==> config.mk <==
export PLATFORM = asap7
export DESIGN_NAME = gb_cpu_sched_sequencer
export DESIGN_NICKNAME = d
export VERILOG_FILES = /design/src/rtl/gb_cpu_sched_sequencer.sv
export SDC_FILE = /design/constraint.sdc
export NUM_CORES = 1
export LEC_CHECK = 0
export ABC_CLOCK_PERIOD_IN_PS = 1520
export BUFFER_PORTS_ARGS = -buffer_cell BUFx4_ASAP7_75t_R
export CAP_MARGIN = 20
export CELL_PAD_IN_SITES_DETAIL_PLACEMENT = 0
export CELL_PAD_IN_SITES_GLOBAL_PLACEMENT = 2
export CORE_MARGIN = 2.5
export CORE_UTILIZATION = 30
export CORNER = TC
export CTS_CLUSTER_SIZE = 25
export DETAILED_ROUTE_END_ITERATION = 6
export GPL_ROUTABILITY_DRIVEN = 0
export PLACE_DENSITY = 0.72
export SYNTH_ARGS = -nofsm -noshare
export SYNTH_HDL_FRONTEND = slang
export SYNTH_SLANG_ARGS = --single-unit
==> constraint.sdc <==
# times in ps, capacitances in fF
create_clock -name clk -period 1520 [get_ports clk]
set_input_delay 380 -clock clk [delete_from_list [all_inputs] [get_ports clk]]
set_output_delay 380 -clock clk [all_outputs]
set_load 5 [all_outputs]
==> src/rtl/gb_cpu_sched_sequencer.sv <==
// gb_cpu_sched_sequencer
// M-cycle sequencer between the decoder and the datapath. Latches a schedule
// of up to DEPTH control words plus a length, then issues one word per M-cycle
// on ctrl_o. It supports:
//   - stall hold,
//   - condition-fail truncation (jump to the final slot),
//   - chaining of a new schedule onto the final (fetch-overlap) slot with no
//     bubble.
//
// Optional feature (macro GB_SCHED_IRQ_EN): an interrupt-dispatch schedule can
// be injected at any accept point. It takes priority over the decoder.
//
// Ports
//   clk         system clock
//   reset       asynchronous active-high reset
//   mcycle_en   one-clock strobe at each M-cycle boundary
//   stall       hold the current slot; wins over mcycle_en
//   load_valid  decoder presents a new schedule
//   load_ctrl   schedule words, slot k at [k*CTRL_W +: CTRL_W]
//   load_len    M-cycle count of the new schedule (0 -> 1, >DEPTH -> DEPTH)
//   cc_fail     condition of the current slot evaluated false
//   irq_req     (GB_SCHED_IRQ_EN) interrupt dispatch request
//   irq_ctrl    (GB_SCHED_IRQ_EN) dispatch schedule words
//   irq_len     (GB_SCHED_IRQ_EN) dispatch schedule length
//   irq_ack     (GB_SCHED_IRQ_EN) one-clock pulse when dispatch is taken
//   load_ready  decoder schedule accepted on this mcycle_en
//   ctrl_o      registered control word of the current slot
//   slot_o      index of the current slot
//   last_o      current slot is the final (opcode-fetch overlap) slot
//   busy_o      a schedule is running
module gb_cpu_sched_sequencer #(
    parameter int CTRL_W = 64,
    parameter int DEPTH  = 6,
    parameter int LEN_W  = 3
) (
    input  logic                    clk,
    input  logic                    reset,
    input  logic                    mcycle_en,
    input  logic                    stall,
    input  logic                    load_valid,
    input  logic [DEPTH*CTRL_W-1:0] load_ctrl,
    input  logic [LEN_W-1:0]        load_len,
    input  logic                    cc_fail,
`ifdef GB_SCHED_IRQ_EN
    input  logic                    irq_req,
    input  logic [DEPTH*CTRL_W-1:0] irq_ctrl,
    input  logic [LEN_W-1:0]        irq_len,
    output logic                    irq_ack,
`endif
    output logic                    load_ready,
    output logic [CTRL_W-1:0]       ctrl_o,
    output logic [LEN_W-1:0]        slot_o,
    output logic                    last_o,
    output logic                    busy_o
);

    typedef enum logic {IDLE, RUN} state_t;

    state_t            state, state_nxt;
    logic [LEN_W-1:0]  slot, slot_nxt, len, step_slot, src_len, norm_len;
    logic [CTRL_W-1:0] ctrl_nxt, step_word;
    logic [CTRL_W-1:0] sched [DEPTH];
    logic [DEPTH*CTRL_W-1:0] src_ctrl;
    logic              adv, last, accept_pt, take;

    assign adv       = mcycle_en & ~stall;
    assign last      = (state == RUN) && (slot == len - LEN_W'(1));
    assign accept_pt = adv & ((state == IDLE) | last);

`ifdef GB_SCHED_IRQ_EN
    // A halted (stalled) idle core must still wake up for an interrupt, so the
    // dispatch accept point ignores stall only in IDLE.
    logic irq_pt, irq_take;
    assign irq_pt     = mcycle_en & ((state == IDLE) | (~stall & last));
    assign irq_take   = irq_req & irq_pt;
    assign take       = irq_take | (accept_pt & load_valid);
    assign load_ready = accept_pt & ~irq_take;
    assign src_ctrl   = irq_take ? irq_ctrl : load_ctrl;
    assign src_len    = irq_take ? irq_len  : load_len;

    always_ff @(posedge clk or posedge reset) begin
        if (reset) irq_ack <= 1'b0;
        else       irq_ack <= irq_take;
    end
`else
    assign take       = accept_pt & load_valid;
    assign load_ready = accept_pt;
    assign src_ctrl   = load_ctrl;
    assign src_len    = load_len;
`endif

    // A zero length still issues one word; over-long lengths saturate at DEPTH.
    always_comb begin
        norm_len = src_len;
        if (src_len == '0)
            norm_len = LEN_W'(1);
        else if (src_len > LEN_W'(DEPTH))
            norm_len = LEN_W'(DEPTH);
    end

    // A failed condition skips straight to the final slot.
    assign step_slot = cc_fail ? (len - LEN_W'(1)) : (slot + LEN_W'(1));

    always_comb begin
        step_word = '0;
        for (int k = 0; k < DEPTH; k++) begin
            if (step_slot == LEN_W'(k))
                step_word = sched[k];
        end
    end

    // Next-state logic.
    // A freshly accepted schedule issues slot 0 straight from the input bus,
    // because the stored copy is only written on the same edge.
    always_comb begin
        state_nxt = state;
        slot_nxt  = slot;
        ctrl_nxt  = ctrl_o;
        if (take) begin
            state_nxt = RUN;
            slot_nxt  = '0;
            ctrl_nxt  = src_ctrl[CTRL_W-1:0];
        end else if (adv) begin
            if ((state == RUN) && !last) begin
                slot_nxt = step_slot;
                ctrl_nxt = step_word;
            end else begin
                state_nxt = IDLE;
                slot_nxt  = '0;
                ctrl_nxt  = '0;
            end
        end
    end

    always_ff @(posedge clk or posedge reset) begin
        if (reset) begin
            state  <= IDLE;
            slot   <= '0;
            ctrl_o <= '0;
            len    <= '0;
            for (int k = 0; k < DEPTH; k++)
                sched[k] <= '0;
        end else begin
            state  <= state_nxt;
            slot   <= slot_nxt;
            ctrl_o <= ctrl_nxt;
            if (take) begin
                len <= norm_len;
                for (int k = 0; k < DEPTH; k++)
                    sched[k] <= src_ctrl[k*CTRL_W +: CTRL_W];
            end
        end
    end

    assign slot_o = slot;
    assign last_o = last;
    assign busy_o = (state == RUN);

endmodule
======== Yosys cells after proc, flatten, opt, wreduce, memory -nomap -nowiden ========
Cells that the tools add are included.
cells by class
  add/sub/neg operators ................... 2
  $lt $le $gt $ge ......................... 1
  equality and inequality tests ........... 7
  muxes and demuxes ....................... 18
  bitwise operators ....................... 6
  reduce and logical (&&, ||, !) cells .... 7
operators with widths
  kind                                                  number
  two-way mux 64 bit                                    9
  two-way mux 3 bit                                     6
  == test 3 x 2 -> 1 bit, second input constant         2
  == test 3 bit, second input constant                  2
  logical NOT 3 bit                                     2
  adder 3 x 1 -> 3 bit, second input constant           1
  AND 1 bit                                             3
  == test 3 x 1 -> 1 bit, second input constant         1
  == test 3 bit                                         1
  greater-than comparator 3 bit, second input constant  1
  two-way mux 1 bit                                     3
  subtractor 3 x 1 -> 3 bit, second input constant      1
  logical AND 1 bit                                     2
  inequality test 2 bit, second input constant          1
  NOT 1 bit                                             2
  AND reduction 2 bit                                   1
  nonzero test 2 bit                                    1
  logical NOT 1 bit                                     1
  OR 1 bit                                              1
storage, ports and cells
  register bits ........................... 455
  input bits .............................. 393
  output and inout port bits .............. 70
  word-level logic and storage cells ...... 51

======== Longest topological paths before layout ========
Gate-level depths: netlist of the first run.
  depth after elaboration ................. 12
  gate-level depth with buffers ........... 10
  depth with buffers taken out ............ 7

======== Least setup slack after synthesis of the first run ========
Ideal clock, no wire load.
  path kind ............................... input port to output port
  start point ............................. input stall
  end point ............................... output load_ready
  data arrival time ....................... 450.8 ps
  required time ........................... 1140.0 ps
  path slack .............................. 689.2 ps
  stages on the path ...................... 3
  path buffers ............................ 0
  path through ............................ INVx1 NAND2x1 NOR2x1
between the ends
  longest elaborated chain between the ends .. 3
ends and longest elaborated chain
  item             RTL line  text
  start, declared  39        input logic stall,
  NOT 1 bit        66        assign adv = mcycle_en & ~stall;
  AND 1 bit        66
  AND 1 bit        68        assign accept_pt = adv & ((state == IDLE) | last);
  end, declared    50        output logic load_ready,
Every way passes these cells.

======== Worst setup path in the final report of the first run ========
Ends and elaborated chain as after synthesis.

==> impl_metrics.py, run 1 <==
metrics = {
    "clock_tree": {
        "numCtsBuffers": 28,
        "clock-sinks": 455,
        "post_cts_resize_count": 0,
        "hold_buffers": 0,
        "clockRootBuffer": "BUFx8",
        "cts_tree": "done",
        "h-tree-depth": 1,
        "insertion_delay_ps": 106,
        "postCtsSetupRepairBufs": 0,
        "cts_max_path_buffers": 3,
        "clkTransAtPathRegs_ps": 22,
    },
    "setup_path": {
        "reg2reg_depth": 9,
        "required_ps": 1140,
        "rrSetupSlack_ps": 839,
        "timing.rr.start": "len[1]",
        "crit_end": "load_ready",
        "worstSetupStartpointType": "input port",
        "arrival_ps": 505,
        "end_kind": "output port",
        "r2r_end": "sched[213]",
        "critPathLaunch": "stall",
        "crit_fanout": 5,
        "critPathKind": "in -> out",
    },
    "logic_synthesis": {
        "ys_ff_latch": 455,
        "synthCells": 2058,
        "ys_seq_area_frac": 0.526,
        "ys_warn_count": 1,
        "syn_area_um2": 328,
        "avgSynthCellArea_um2": 0.159,
        "synth_cell_type_count": 31,
    },
    "global_routing": {
        "track_usage": 0.0836,
        "grt_max_degree": 116,
        "grt_pass1_wl_um": 14700,
        "grt_pass1_vias": 21200,
        "grt-ovfl-total": 0,
    },
    "timing": {
        "rsz0062_at_grt": "no",
        "post-route-period-util": 0.582,
        "period_needed_ps": 885,
        "worst_pin_slew_ps": 278,
        "hold_viol": 0,
        "slew_headroom": 0.131,
        "fmax_ghz": 1.13,
        "setup_viol_count_final": 0,
        "clock_skew_ps": 13.2,
        "setup_tns_ps": 0,
        "slew_violations": 0,
    },
    "drt": {
        "wl_m4_um": 1240,
        "drt_pass1_iterations": 4,
        "wirelength_um": 10500,
        "initialDrtViolationCount": 650,
        "drc": 0,
        "viasPerCell": 7.45,
        "wl_m2_um": 3770,
        "wl_per_cell_um": 3.29,
        "vias": 23800,
        "wl_m3_um": 4560,
        "antenna_left": 0,
    },
    "pwr": {
        "pwr_density_cell_nw_per_um2": 4550,
        "power_leakage_uw": 0.289,
        "ir_worst_vdd_mv": 1.22,
    },
    "finish": {
        "fin_nets": 3259,
        "multiInputGateArea_um2": 136,
        "antenna-diode-count": 0,
        "layout-drive-gt1-share": 0.445,
        "fill_cells": 5163,
        "finish.utilization": 0.376,
        "seqCellArea_um2": 172,
        "areaGrowthSynthToFinish_pct": 23.7,
    },
    "floorplanning": {
        "fp.coreArea_um2": 1080,
        "start_util": 0.304,
        "die_x_um": 38.1,
        "die_y_um": 38.1,
        "num_rows": 121,
        "die-area_um2": 1450,
        "io_pins": 463,
    },
    "placement": {
        "dpl.hpwl_um": 7300,
        "io_buffers": 462,
    },
    "run_status": {
        "status": "finished, final reports clean",
    },
    "run": {
        "maxCapViolations": 0,
    },
    "min_path": {
        "min_path_type": "reg -> reg",
    },
}
[through the flow]
step                      setup slack (ps)  instances  power, uW  hold slack, ps  area, um^2
after floorplan                        513       2512       1410            60.8         348
final                                  635       3190       1840            64.4         405
after global placement                 602       3137       1570            66.0         393
after CTS                              632       3188       1860            65.9         405
after detailed placement               597       3137       1570            66.3         393
after global routing                   628       3190       1910            68.7         405
[report_power, final]
group	internal (uW)	total (uW)	switching, uW
combinational	435	811	375
sequential	630	750	120
clock	148	284	135
total	1210	1840	631
[synthesized netlist by cell type]
cell type	instances	area (um^2)
DFFASRHQNx1	455	172
OA21x2	451	46.0
NAND2x1	390	34.1
INVx1	119	5.21
OA211x2	109	12.7
OR2x2	106	9.27
BUFx2	86	6.27
BUFx3	64	5.60
AO221x1	60	8.75
AOI21x1	60	7.00
OA22x2	60	8.75
OAI22x1	18	2.62
OR3x1	17	1.49
BUFx4f	11	1.28
AO21x1	10	0.875
AND2x2	9	0.787
NAND3x1	5	0.802
OAI21x1	5	0.583
AO32x1	4	0.467
BUFx6f	3	0.437
NOR2x1	3	0.262
AO22x1	2	0.262
XNOR2x1	2	0.350
XNOR2x2	2	0.321
AND2x4	1	0.146
AO222x2	1	0.175
BUFx12f	1	0.262
INVx2	1	0.0583
MAJx2	1	0.131
OA31x2	1	0.219
TIEHIx1	1	0.0437
[cell usage in the layout, fill, tap and decap left out, types with 12 or more instances in the layout]
cell type | synthesis | routed
BUFx16f | 0 | 26
OR2x2 | 106 | 106
OAI22x1 | 18 | 18
AOI21x1 | 60 | 60
OR3x1 | 17 | 16
BUFx6f | 3 | 12
AO221x1 | 60 | 60
NAND2x1 | 390 | 390
OA21x2 | 451 | 451
TIEHIx1 | 1 | 455
OA22x2 | 60 | 60
BUFx3 | 64 | 13
DFFASRHQNx1 | 455 | 455
INVx1 | 119 | 118
OA211x2 | 109 | 109
BUFx4 | 0 | 462
[flip-flops by register name (all words and copies together) (netlist names)]
name / flops
len: 3
ctrl_o: 64
slot_o: 3
busy_o: 1
sched: 384
[logic make-up (layout without fill, tap and decap cells)]
kind of cell    count (synthesis)  count (layout)  share of synthesized area
compound gates                781             781                      0.270
xor+xnor                        4               4                    0.00205
fa+ha+maj                       1               1                   0.000400
buf+inv                       285             660                     0.0583
flops                         455             455                      0.526
other cells                     1             455                   0.000133
simple gates                  531             531                      0.143
[layout make-up]
type / instances / share of cell area
well taps: 303 / 0.0218
clock inverters: 12 / 0.00313
multi-input cells: 1317 / 0.336
repair buffers: 489 / 0.126
tie cells: 455 / 0.0491
inverters: 120 / 0.0132
clock buffers: 39 / 0.0259
flip-flops and latches: 455 / 0.425
[layer usage]
layer,global-route usage,vias to the layer above
M4,0.0413,386
M6,0,8
M3,0.153,1346
M7,0,-
M2,0.180,13800
M5,0.0408,12
M1,-,8191
[worst min-delay path by stage]
stage | from | endpoint | cells past startpoint | slack, ps
global route | busy_o | busy_o | 1 | 69
global placement | busy_o | busy_o | 1 | 66
detailed placement | busy_o | busy_o | 1 | 66
finish | busy_o | busy_o | 1 | 64
floorplan | busy_o | busy_o | 1 | 61
CTS | busy_o | busy_o | 1 | 66
[worst max-delay path, cell delays in order]
cell     delay (ps)
BUFx4            22
INVx1            12
NAND2x1          16
NOR2x1           31
BUFx4            42
(Power assumes the default switching activity.)
==> run 2: changes to the inputs <==
--- a/config.mk
+++ b/config.mk
@@ -5,7 +5,8 @@
 export SDC_FILE = /design/constraint.sdc
 export NUM_CORES = 1
 export LEC_CHECK = 0
-export ABC_CLOCK_PERIOD_IN_PS = 1520
+export ABC_AREA = 1
+export ABC_CLOCK_PERIOD_IN_PS = 760
 export BUFFER_PORTS_ARGS = -buffer_cell BUFx4_ASAP7_75t_R
 export CAP_MARGIN = 20
 export CELL_PAD_IN_SITES_DETAIL_PLACEMENT = 0
@@ -16,7 +17,7 @@
 export CTS_CLUSTER_SIZE = 25
 export DETAILED_ROUTE_END_ITERATION = 6
 export GPL_ROUTABILITY_DRIVEN = 0
-export PLACE_DENSITY = 0.72
+export PLACE_DENSITY = 0.73
 export SYNTH_ARGS = -nofsm -noshare
 export SYNTH_HDL_FRONTEND = slang
 export SYNTH_SLANG_ARGS = --single-unit
==> constraint.sdc (replaced) <==
# times in ps, capacitances in fF
create_clock -name clk -period 760 [get_ports clk]
set_input_delay 190 -clock clk [delete_from_list [all_inputs] [get_ports clk]]
set_output_delay 190 -clock clk [all_outputs]
set_load 5 [all_outputs]
==> run 2 against run 1 <==
Hold slack improved by 5.0 ps. Sequential share of layout area fell by 2.3 points. Cell area rose by 5.8%. Count of clock-buffer cells in the layout did not move. Via count rose by 2.1%. Non-clock buffer count rose by 20. Power rose by 99%. Synthesized cell count rose by 15%.
==> impl_metrics.py, run 2 <==
metrics = {
    "setup_path": {
        "timing.rr.start": "len[1]",
        "crit_fanout": 6,
        "reg2reg_depth": 8,
        "critPathKind": "reg -> out",
        "crit_end": "load_ready",
        "required_ps": 570,
        "rrSetupSlack_ps": 222,
        "crit_cells": 7,
        "r2r_end": "sched[308]",
        "slowest_stage": "DFFASRHQNx1",
        "critPathLaunch": "len[1]",
        "path_common_cell": "NAND2x1",
        "end_kind": "output port",
        "max_stage_delay_ps": 90,
        "path_buf_inv": 2,
        "arrival_ps": 409,
        "critPathTopFamily": "simple AND/OR/NAND/NOR gates",
        "worstSetupStartpointType": "register",
        "cp_cell_sequence": "NAND3x1 -> NAND2x1 -> XOR2x2 -> OAI21x1 -> NAND2x1 -> INVx1 -> BUFx4",
    },
    "clock_tree": {
        "clock-sinks": 455,
        "post_cts_resize_count": 0,
        "cts_tree": "done",
        "clockRootBuffer": "BUFx8",
        "clkTransAtPathRegs_ps": 17,
        "h-tree-depth": 1,
        "postCtsSetupRepairBufs": 0,
        "cts_max_path_buffers": 3,
        "hold_buffers": 0,
        "insertion_delay_ps": 104,
        "numCtsBuffers": 29,
    },
    "finish": {
        "antenna-diode-count": 0,
        "mostFrequentLayoutCells": "NOR2x1, BUFx4, DFFASRHQNx1, TIEHIx1, AO21x1",
        "top_register": "sched",
        "largest_reg_flops": 384,
        "layout-drive-gt1-share": 0.203,
        "fin_nets": 3598,
        "reg_top3": "sched: 384 flops, ctrl_o: 64 flops",
        "areaGrowthSynthToFinish_pct": 23.0,
        "design_area_um2": 429,
    },
    "pwr": {
        "pwr_density_cell_nw_per_um2": 8560,
        "ir_worst_vdd_mv": 2.35,
        "power_leakage_uw": 0.279,
    },
    "timing": {
        "period_needed_ps": 599,
        "rsz0062_at_grt": "no",
        "hold_viol": 0,
        "post-route-period-util": 0.788,
        "setup_tns_ps": 0,
        "clock_skew_ps": 11.0,
        "worst_pin_slew_ps": 253,
        "slew_headroom": 0.211,
        "setup_viol_count_final": 0,
        "fmax_ghz": 1.67,
        "slew_violations": 0,
    },
    "min_path": {
        "min_path_type": "reg -> reg",
    },
    "floorplanning": {
        "fp.coreArea_um2": 1150,
        "die-area_um2": 1530,
        "die_y_um": 39.1,
        "num_rows": 125,
        "start_util": 0.304,
        "io_pins": 463,
        "die_x_um": 39.1,
    },
    "logic_synthesis": {
        "ys_ff_latch": 455,
        "synth_most_common_cell": "NOR2x1",
        "synth_area_leaders": "DFFASRHQNx1, NOR2x1, AO21x1",
        "ys_seq_area_frac": 0.494,
        "ys_warn_count": 1,
        "syn_area_um2": 349,
        "ys_top_cells_by_count": "NOR2x1, DFFASRHQNx1, AO21x1",
        "synth_cell_type_count": 31,
        "synth_top_cell_by_area": "DFFASRHQNx1",
        "yosysTopAreaCellShare": 0.494,
        "synthFlopType": "DFFASRHQNx1",
        "avgSynthCellArea_um2": 0.147,
        "synthArstFlopShare": 1.00,
        "synthCells": 2375,
    },
    "placement": {
        "dpl.hpwl_um": 7690,
        "placed_area_um2": 417,
        "io_buffers": 462,
    },
    "drt": {
        "drt_pass1_iterations": 4,
        "wl_per_cell_um": 3.02,
        "viasPerCell": 6.85,
        "antenna_left": 0,
        "wirelength_um": 10700,
        "initialDrtViolationCount": 484,
        "vias": 24300,
        "drc": 0,
    },
    "global_routing": {
        "grt_pass1_vias": 21500,
        "grt_pass1_wl_um": 15000,
        "track_usage": 0.0814,
        "grt-ovfl-total": 0,
        "grt_max_degree": 111,
    },
    "run_status": {
        "status": "finished, final reports clean",
    },
    "run": {
        "maxCapViolations": 0,
    },
}
## run 2: per-layer routing
metal	part of all wire	vias to the layer above	wire length (um)	track usage
M4	0.13	289	1390	0.0462
M7	0	-	0	0
M2	0.40	13800	4270	0.189
M3	0.41	1288	4340	0.140
M5	0.064	4	681	0.0292
M1	-	8845	-	-
M6	0	0	0	0
## run 2: cells by family after synthesis
family,count (synthesis),synth area share
xor gates and xnor gates,4,0.00188
DFF,455,0.494
adders and majority gates,1,0.000376
and+or+nand+nor,578,0.150
other,1,0.000125
AOI/OAI and AO/OA,780,0.264
buffers and inverters,556,0.0893
## run 2: worst min path at each step
| stage | from | endpoint | slack, ps | cells after the start |
|---|---|---|---|---|
| after floorplan | sched[100] | sched[100] | 74 | 2 |
| after global placement | ctrl_o[42] | ctrl_o[42] | 70 | 3 |
| after detailed placement | ctrl_o[40] | ctrl_o[40] | 70 | 3 |
| after CTS | ctrl_o[38] | ctrl_o[38] | 70 | 3 |
| after global routing | ctrl_o[18] | ctrl_o[18] | 73 | 3 |
| final | ctrl_o[42] | ctrl_o[42] | 69 | 3 |
## run 2: report_power, final
| part | internal (uW) | total, uW | leakage, uW | switching, uW |
|---|---|---|---|---|
| sequential | 1180 | 1450 | 0.0777 | 268 |
| clock | 296 | 570 | 0.0176 | 274 |
| combinational | 703 | 1650 | 0.184 | 947 |
## run 2: layout make-up
class                      count  area, um^2
fill                        5841         719
sequential                   455         172
multi-input combinational   1363         145
timing repair buffer         509        53.2
tie                          455        19.9
inverter                     392        17.5
clock buffer                  39        10.4
tap                          313        9.13
clock inverter                14        1.22
## run 2: tightest hold or removal path: cells and delay by family, from the launching register on
kind | cells | cell delay (ps)
AO/OA/AOI/OAI | 1 | 8
AND/OR/NAND/NOR | 1 | 12
buffers and inverters | 1 | 11
flip-flops | 1 | 53
## run 2: through the flow
step | power, uW | std cells | hold WS [ps] | util | worst slack, ps
detailed placement | 3130 | 3487 | 70.0 | 0.364 | 153
global placement | 3130 | 3487 | 69.8 | 0.364 | 158
global route | 3830 | 3540 | 72.5 | 0.374 | 137
floorplan | 2810 | 2829 | 73.6 | - | 156
finish | 3670 | 3540 | 69.4 | 0.374 | 161
CTS | 3710 | 3540 | 69.9 | 0.374 | 150
==> run 3: changes to the inputs <==
--- a/config.mk
+++ b/config.mk
@@ -6,7 +6,7 @@
 export NUM_CORES = 1
 export LEC_CHECK = 0
 export ABC_AREA = 1
-export ABC_CLOCK_PERIOD_IN_PS = 760
+export ABC_CLOCK_PERIOD_IN_PS = 575
 export BUFFER_PORTS_ARGS = -buffer_cell BUFx4_ASAP7_75t_R
 export CAP_MARGIN = 20
 export CELL_PAD_IN_SITES_DETAIL_PLACEMENT = 0
@@ -17,7 +17,7 @@
 export CTS_CLUSTER_SIZE = 25
 export DETAILED_ROUTE_END_ITERATION = 6
 export GPL_ROUTABILITY_DRIVEN = 0
-export PLACE_DENSITY = 0.73
+export PLACE_DENSITY = 0.7
 export SYNTH_ARGS = -nofsm -noshare
 export SYNTH_HDL_FRONTEND = slang
 export SYNTH_SLANG_ARGS = --single-unit
==> constraint.sdc (replaced) <==
# times in ps, capacitances in fF
create_clock -name clk -period 575 [get_ports clk]
set_input_delay 143.75 -clock clk [delete_from_list [all_inputs] [get_ports clk]]
set_output_delay 143.75 -clock clk [all_outputs]
set_load 5 [all_outputs]
==> run 3 against run 2 <==
Sequential power grew 32%. Worst setup slack lost 130 ps. First-iteration DRC count shrank 7.2%. Core utilization grew 0.18 points. Clock skew grew 0.71 ps. Clock power grew 31%. Cell area grew 0.47%. Via count grew 1.7%. Non-clock buffer count grew 16. Count of clock-buffer cells in the layout grew 1. Wire length grew 0.95%. Die area is the same. Critical endpoint unchanged.
==> impl_metrics.py, run 3 (synthesis gave the netlist of run 2 again) <==
metrics = {
    "drt": {
        "drt_pass1_iterations": 4,
        "initialDrtViolationCount": 449,
        "antenna_left": 0,
        "viasPerCell": 6.94,
        "wl_per_cell_um": 3.03,
        "drc": 0,
        "wl_m2_um": 4200,
        "wl_m3_um": 4670,
        "vias": 24700,
        "wirelength_um": 10800,
        "wl_m4_um": 1270,
    },
    "pwr": {
        "p_int_uw": 2890,
        "swShare": 0.405,
        "ir_worst_vdd_mv": 6.51,
        "p_comb_frac": 0.452,
        "power.share.clock": 0.153,
        "power_switching_uw": 1970,
        "seq_power_share": 0.395,
        "power_leakage_uw": 0.282,
        "total_power_uw": 4860,
        "pwr_density_cell_nw_per_um2": 11300,
    },
    "clock_tree": {
        "numCtsBuffers": 28,
        "clockRootBuffer": "BUFx8",
        "insertion_delay_ps": 107,
        "clkTransAtPathRegs_ps": 17,
        "cts_tree": "done",
        "h-tree-depth": 1,
        "cts_max_path_buffers": 3,
        "clock-sinks": 455,
    },
    "global_routing": {
        "grt_pass1_vias": 22700,
        "grt_pass1_wl_um": 15400,
        "track_usage": 0.0824,
        "grt_max_degree": 112,
        "grt-ovfl-total": 0,
    },
    "finish": {
        "mostFrequentLayoutCells": "NOR2x1, BUFx4, DFFASRHQNx1, TIEHIx1, AO21x1",
        "antenna-diode-count": 0,
        "areaGrowthSynthToFinish_pct": 23.6,
        "seqCellArea_um2": 172,
        "fill_cells": 5648,
        "layout-drive-gt1-share": 0.207,
        "reg_top3": "sched: 384 flops, ctrl_o: 64 flops",
        "largest_reg_flops": 384,
        "fin_nets": 3613,
        "top_register": "sched",
        "multiInputGateArea_um2": 145,
    },
    "timing": {
        "setup_viol_count_final": 0,
        "clock_skew_ps": 11.8,
        "slew_headroom": 0.259,
        "worst_pin_slew_ps": 237,
        "setup_tns_ps": 0,
        "slew_violations": 0,
        "rsz0062_at_grt": "no",
        "fmax_ghz": 1.82,
        "period_needed_ps": 548,
        "hold_viol": 0,
        "post-route-period-util": 0.953,
    },
    "floorplanning": {
        "num_rows": 125,
        "io_pins": 463,
        "die-area_um2": 1530,
        "die_x_um": 39.1,
        "start_util": 0.304,
        "die_y_um": 39.1,
        "fp.coreArea_um2": 1150,
    },
    "min_path": {
        "min_path_type": "in -> async",
    },
    "setup_path": {
        "required_ps": 431,
        "max_stage_delay_ps": 56,
        "end_kind": "output port",
        "crit_fanout": 6,
        "slowest_stage": "DFFASRHQNx1",
        "arrival_ps": 404,
        "worstSetupStartpointType": "register",
        "cp_cell_sequence": "BUFx3 -> AOI21x1 -> INVx1 -> NAND2x1 -> XOR2x2 -> OAI21x1 -> NAND2x1 -> INVx1 -> BUFx4",
        "critPathKind": "reg -> out",
        "reg2reg_depth": 10,
    },
    "run": {
        "maxCapViolations": 0,
    },
    "run_status": {
        "status": "finished, final reports clean",
    },
    "placement": {
        "io_buffers": 462,
        "dpl.hpwl_um": 8020,
    },
}
[run 3: cell type report]
class | instances | share of cell area
Clock buffer | 40 | 0.0243
Clock inverter | 12 | 0.00294
Timing Repair Buffer | 525 | 0.128
Sequential cell | 455 | 0.400
Tap cell | 313 | 0.0212
Inverter | 392 | 0.0406
Tie cell | 455 | 0.0462
Multi-Input combinational cell | 1363 | 0.337
[run 3: path summary, 6_finish.rpt]
path / startpoint / endpoint / slack, ps
max in group asynchronous: reset / sched[14] / 309
setup reg to reg: len[1] / sched[170] / 76
min in group clk: load_ctrl[189] / sched[253] / 64
hold reg to reg: ctrl_o[58] / ctrl_o[58] / 70
setup / recovery: len[1] / load_ready / 27
hold / removal: reset / sched[236] / 54
[run 3: repair_timing]
item	in CTS	in global routing
setup buffers	4	0
endpoints found under the hold margin	0	0
setup endpoints to repair	1	1
resized for setup	0	0
hold buffers	0	0
pin swaps	0	1
[run 3: per-stage QoR]
stage	util	cell area [um^2]	worst slack [ps]	cells	hold WS, ps
3_3_place_gp	0.365	419	70.0	3498	70.2
6_report	0.375	431	26.9	3555	54.5
5_1_grt	0.375	431	0.466	3555	44.9
2_1_floorplan	-	369	17.7	2829	73.6
4_1_cts	0.375	431	5.04	3554	50.4
3_5_place_dp	0.365	419	62.3	3498	70.1
[run 3: per-layer routing]
| layer | share of wire | global-route usage | up-vias |
|---|---|---|---|
| M1 | - | - | 8875 |
| M2 | 0.39 | 0.189 | 14100 |
| M3 | 0.43 | 0.151 | 1365 |
| M4 | 0.12 | 0.0394 | 303 |
| M5 | 0.059 | 0.0279 | 2 |
| M6 | 0 | 0 | 0 |
| M7 | 0 | 0 | - |
[run 3: power by group through the flow]
stage	combinational (uW)	sequential, uW	clock (uW)
2_1_floorplan	1810	1900	0
3_3_place_gp	2190	1950	0
3_5_place_dp	2200	1950	0
4_1_cts	2220	1930	763
5_1_grt	2330	1950	792
6_report	2200	1920	744
[run 3: critical path: cells and delay by family (launching register included)]
| family | cells | cell delay, ps |
|---|---|---|
| flip-flops | 1 | 56 |
| XOR/XNOR | 1 | 31 |
| AO/OA/AOI/OAI | 2 | 58 |
| AND/OR/NAND/NOR | 2 | 46 |
| buffers and inverters | 4 | 106 |
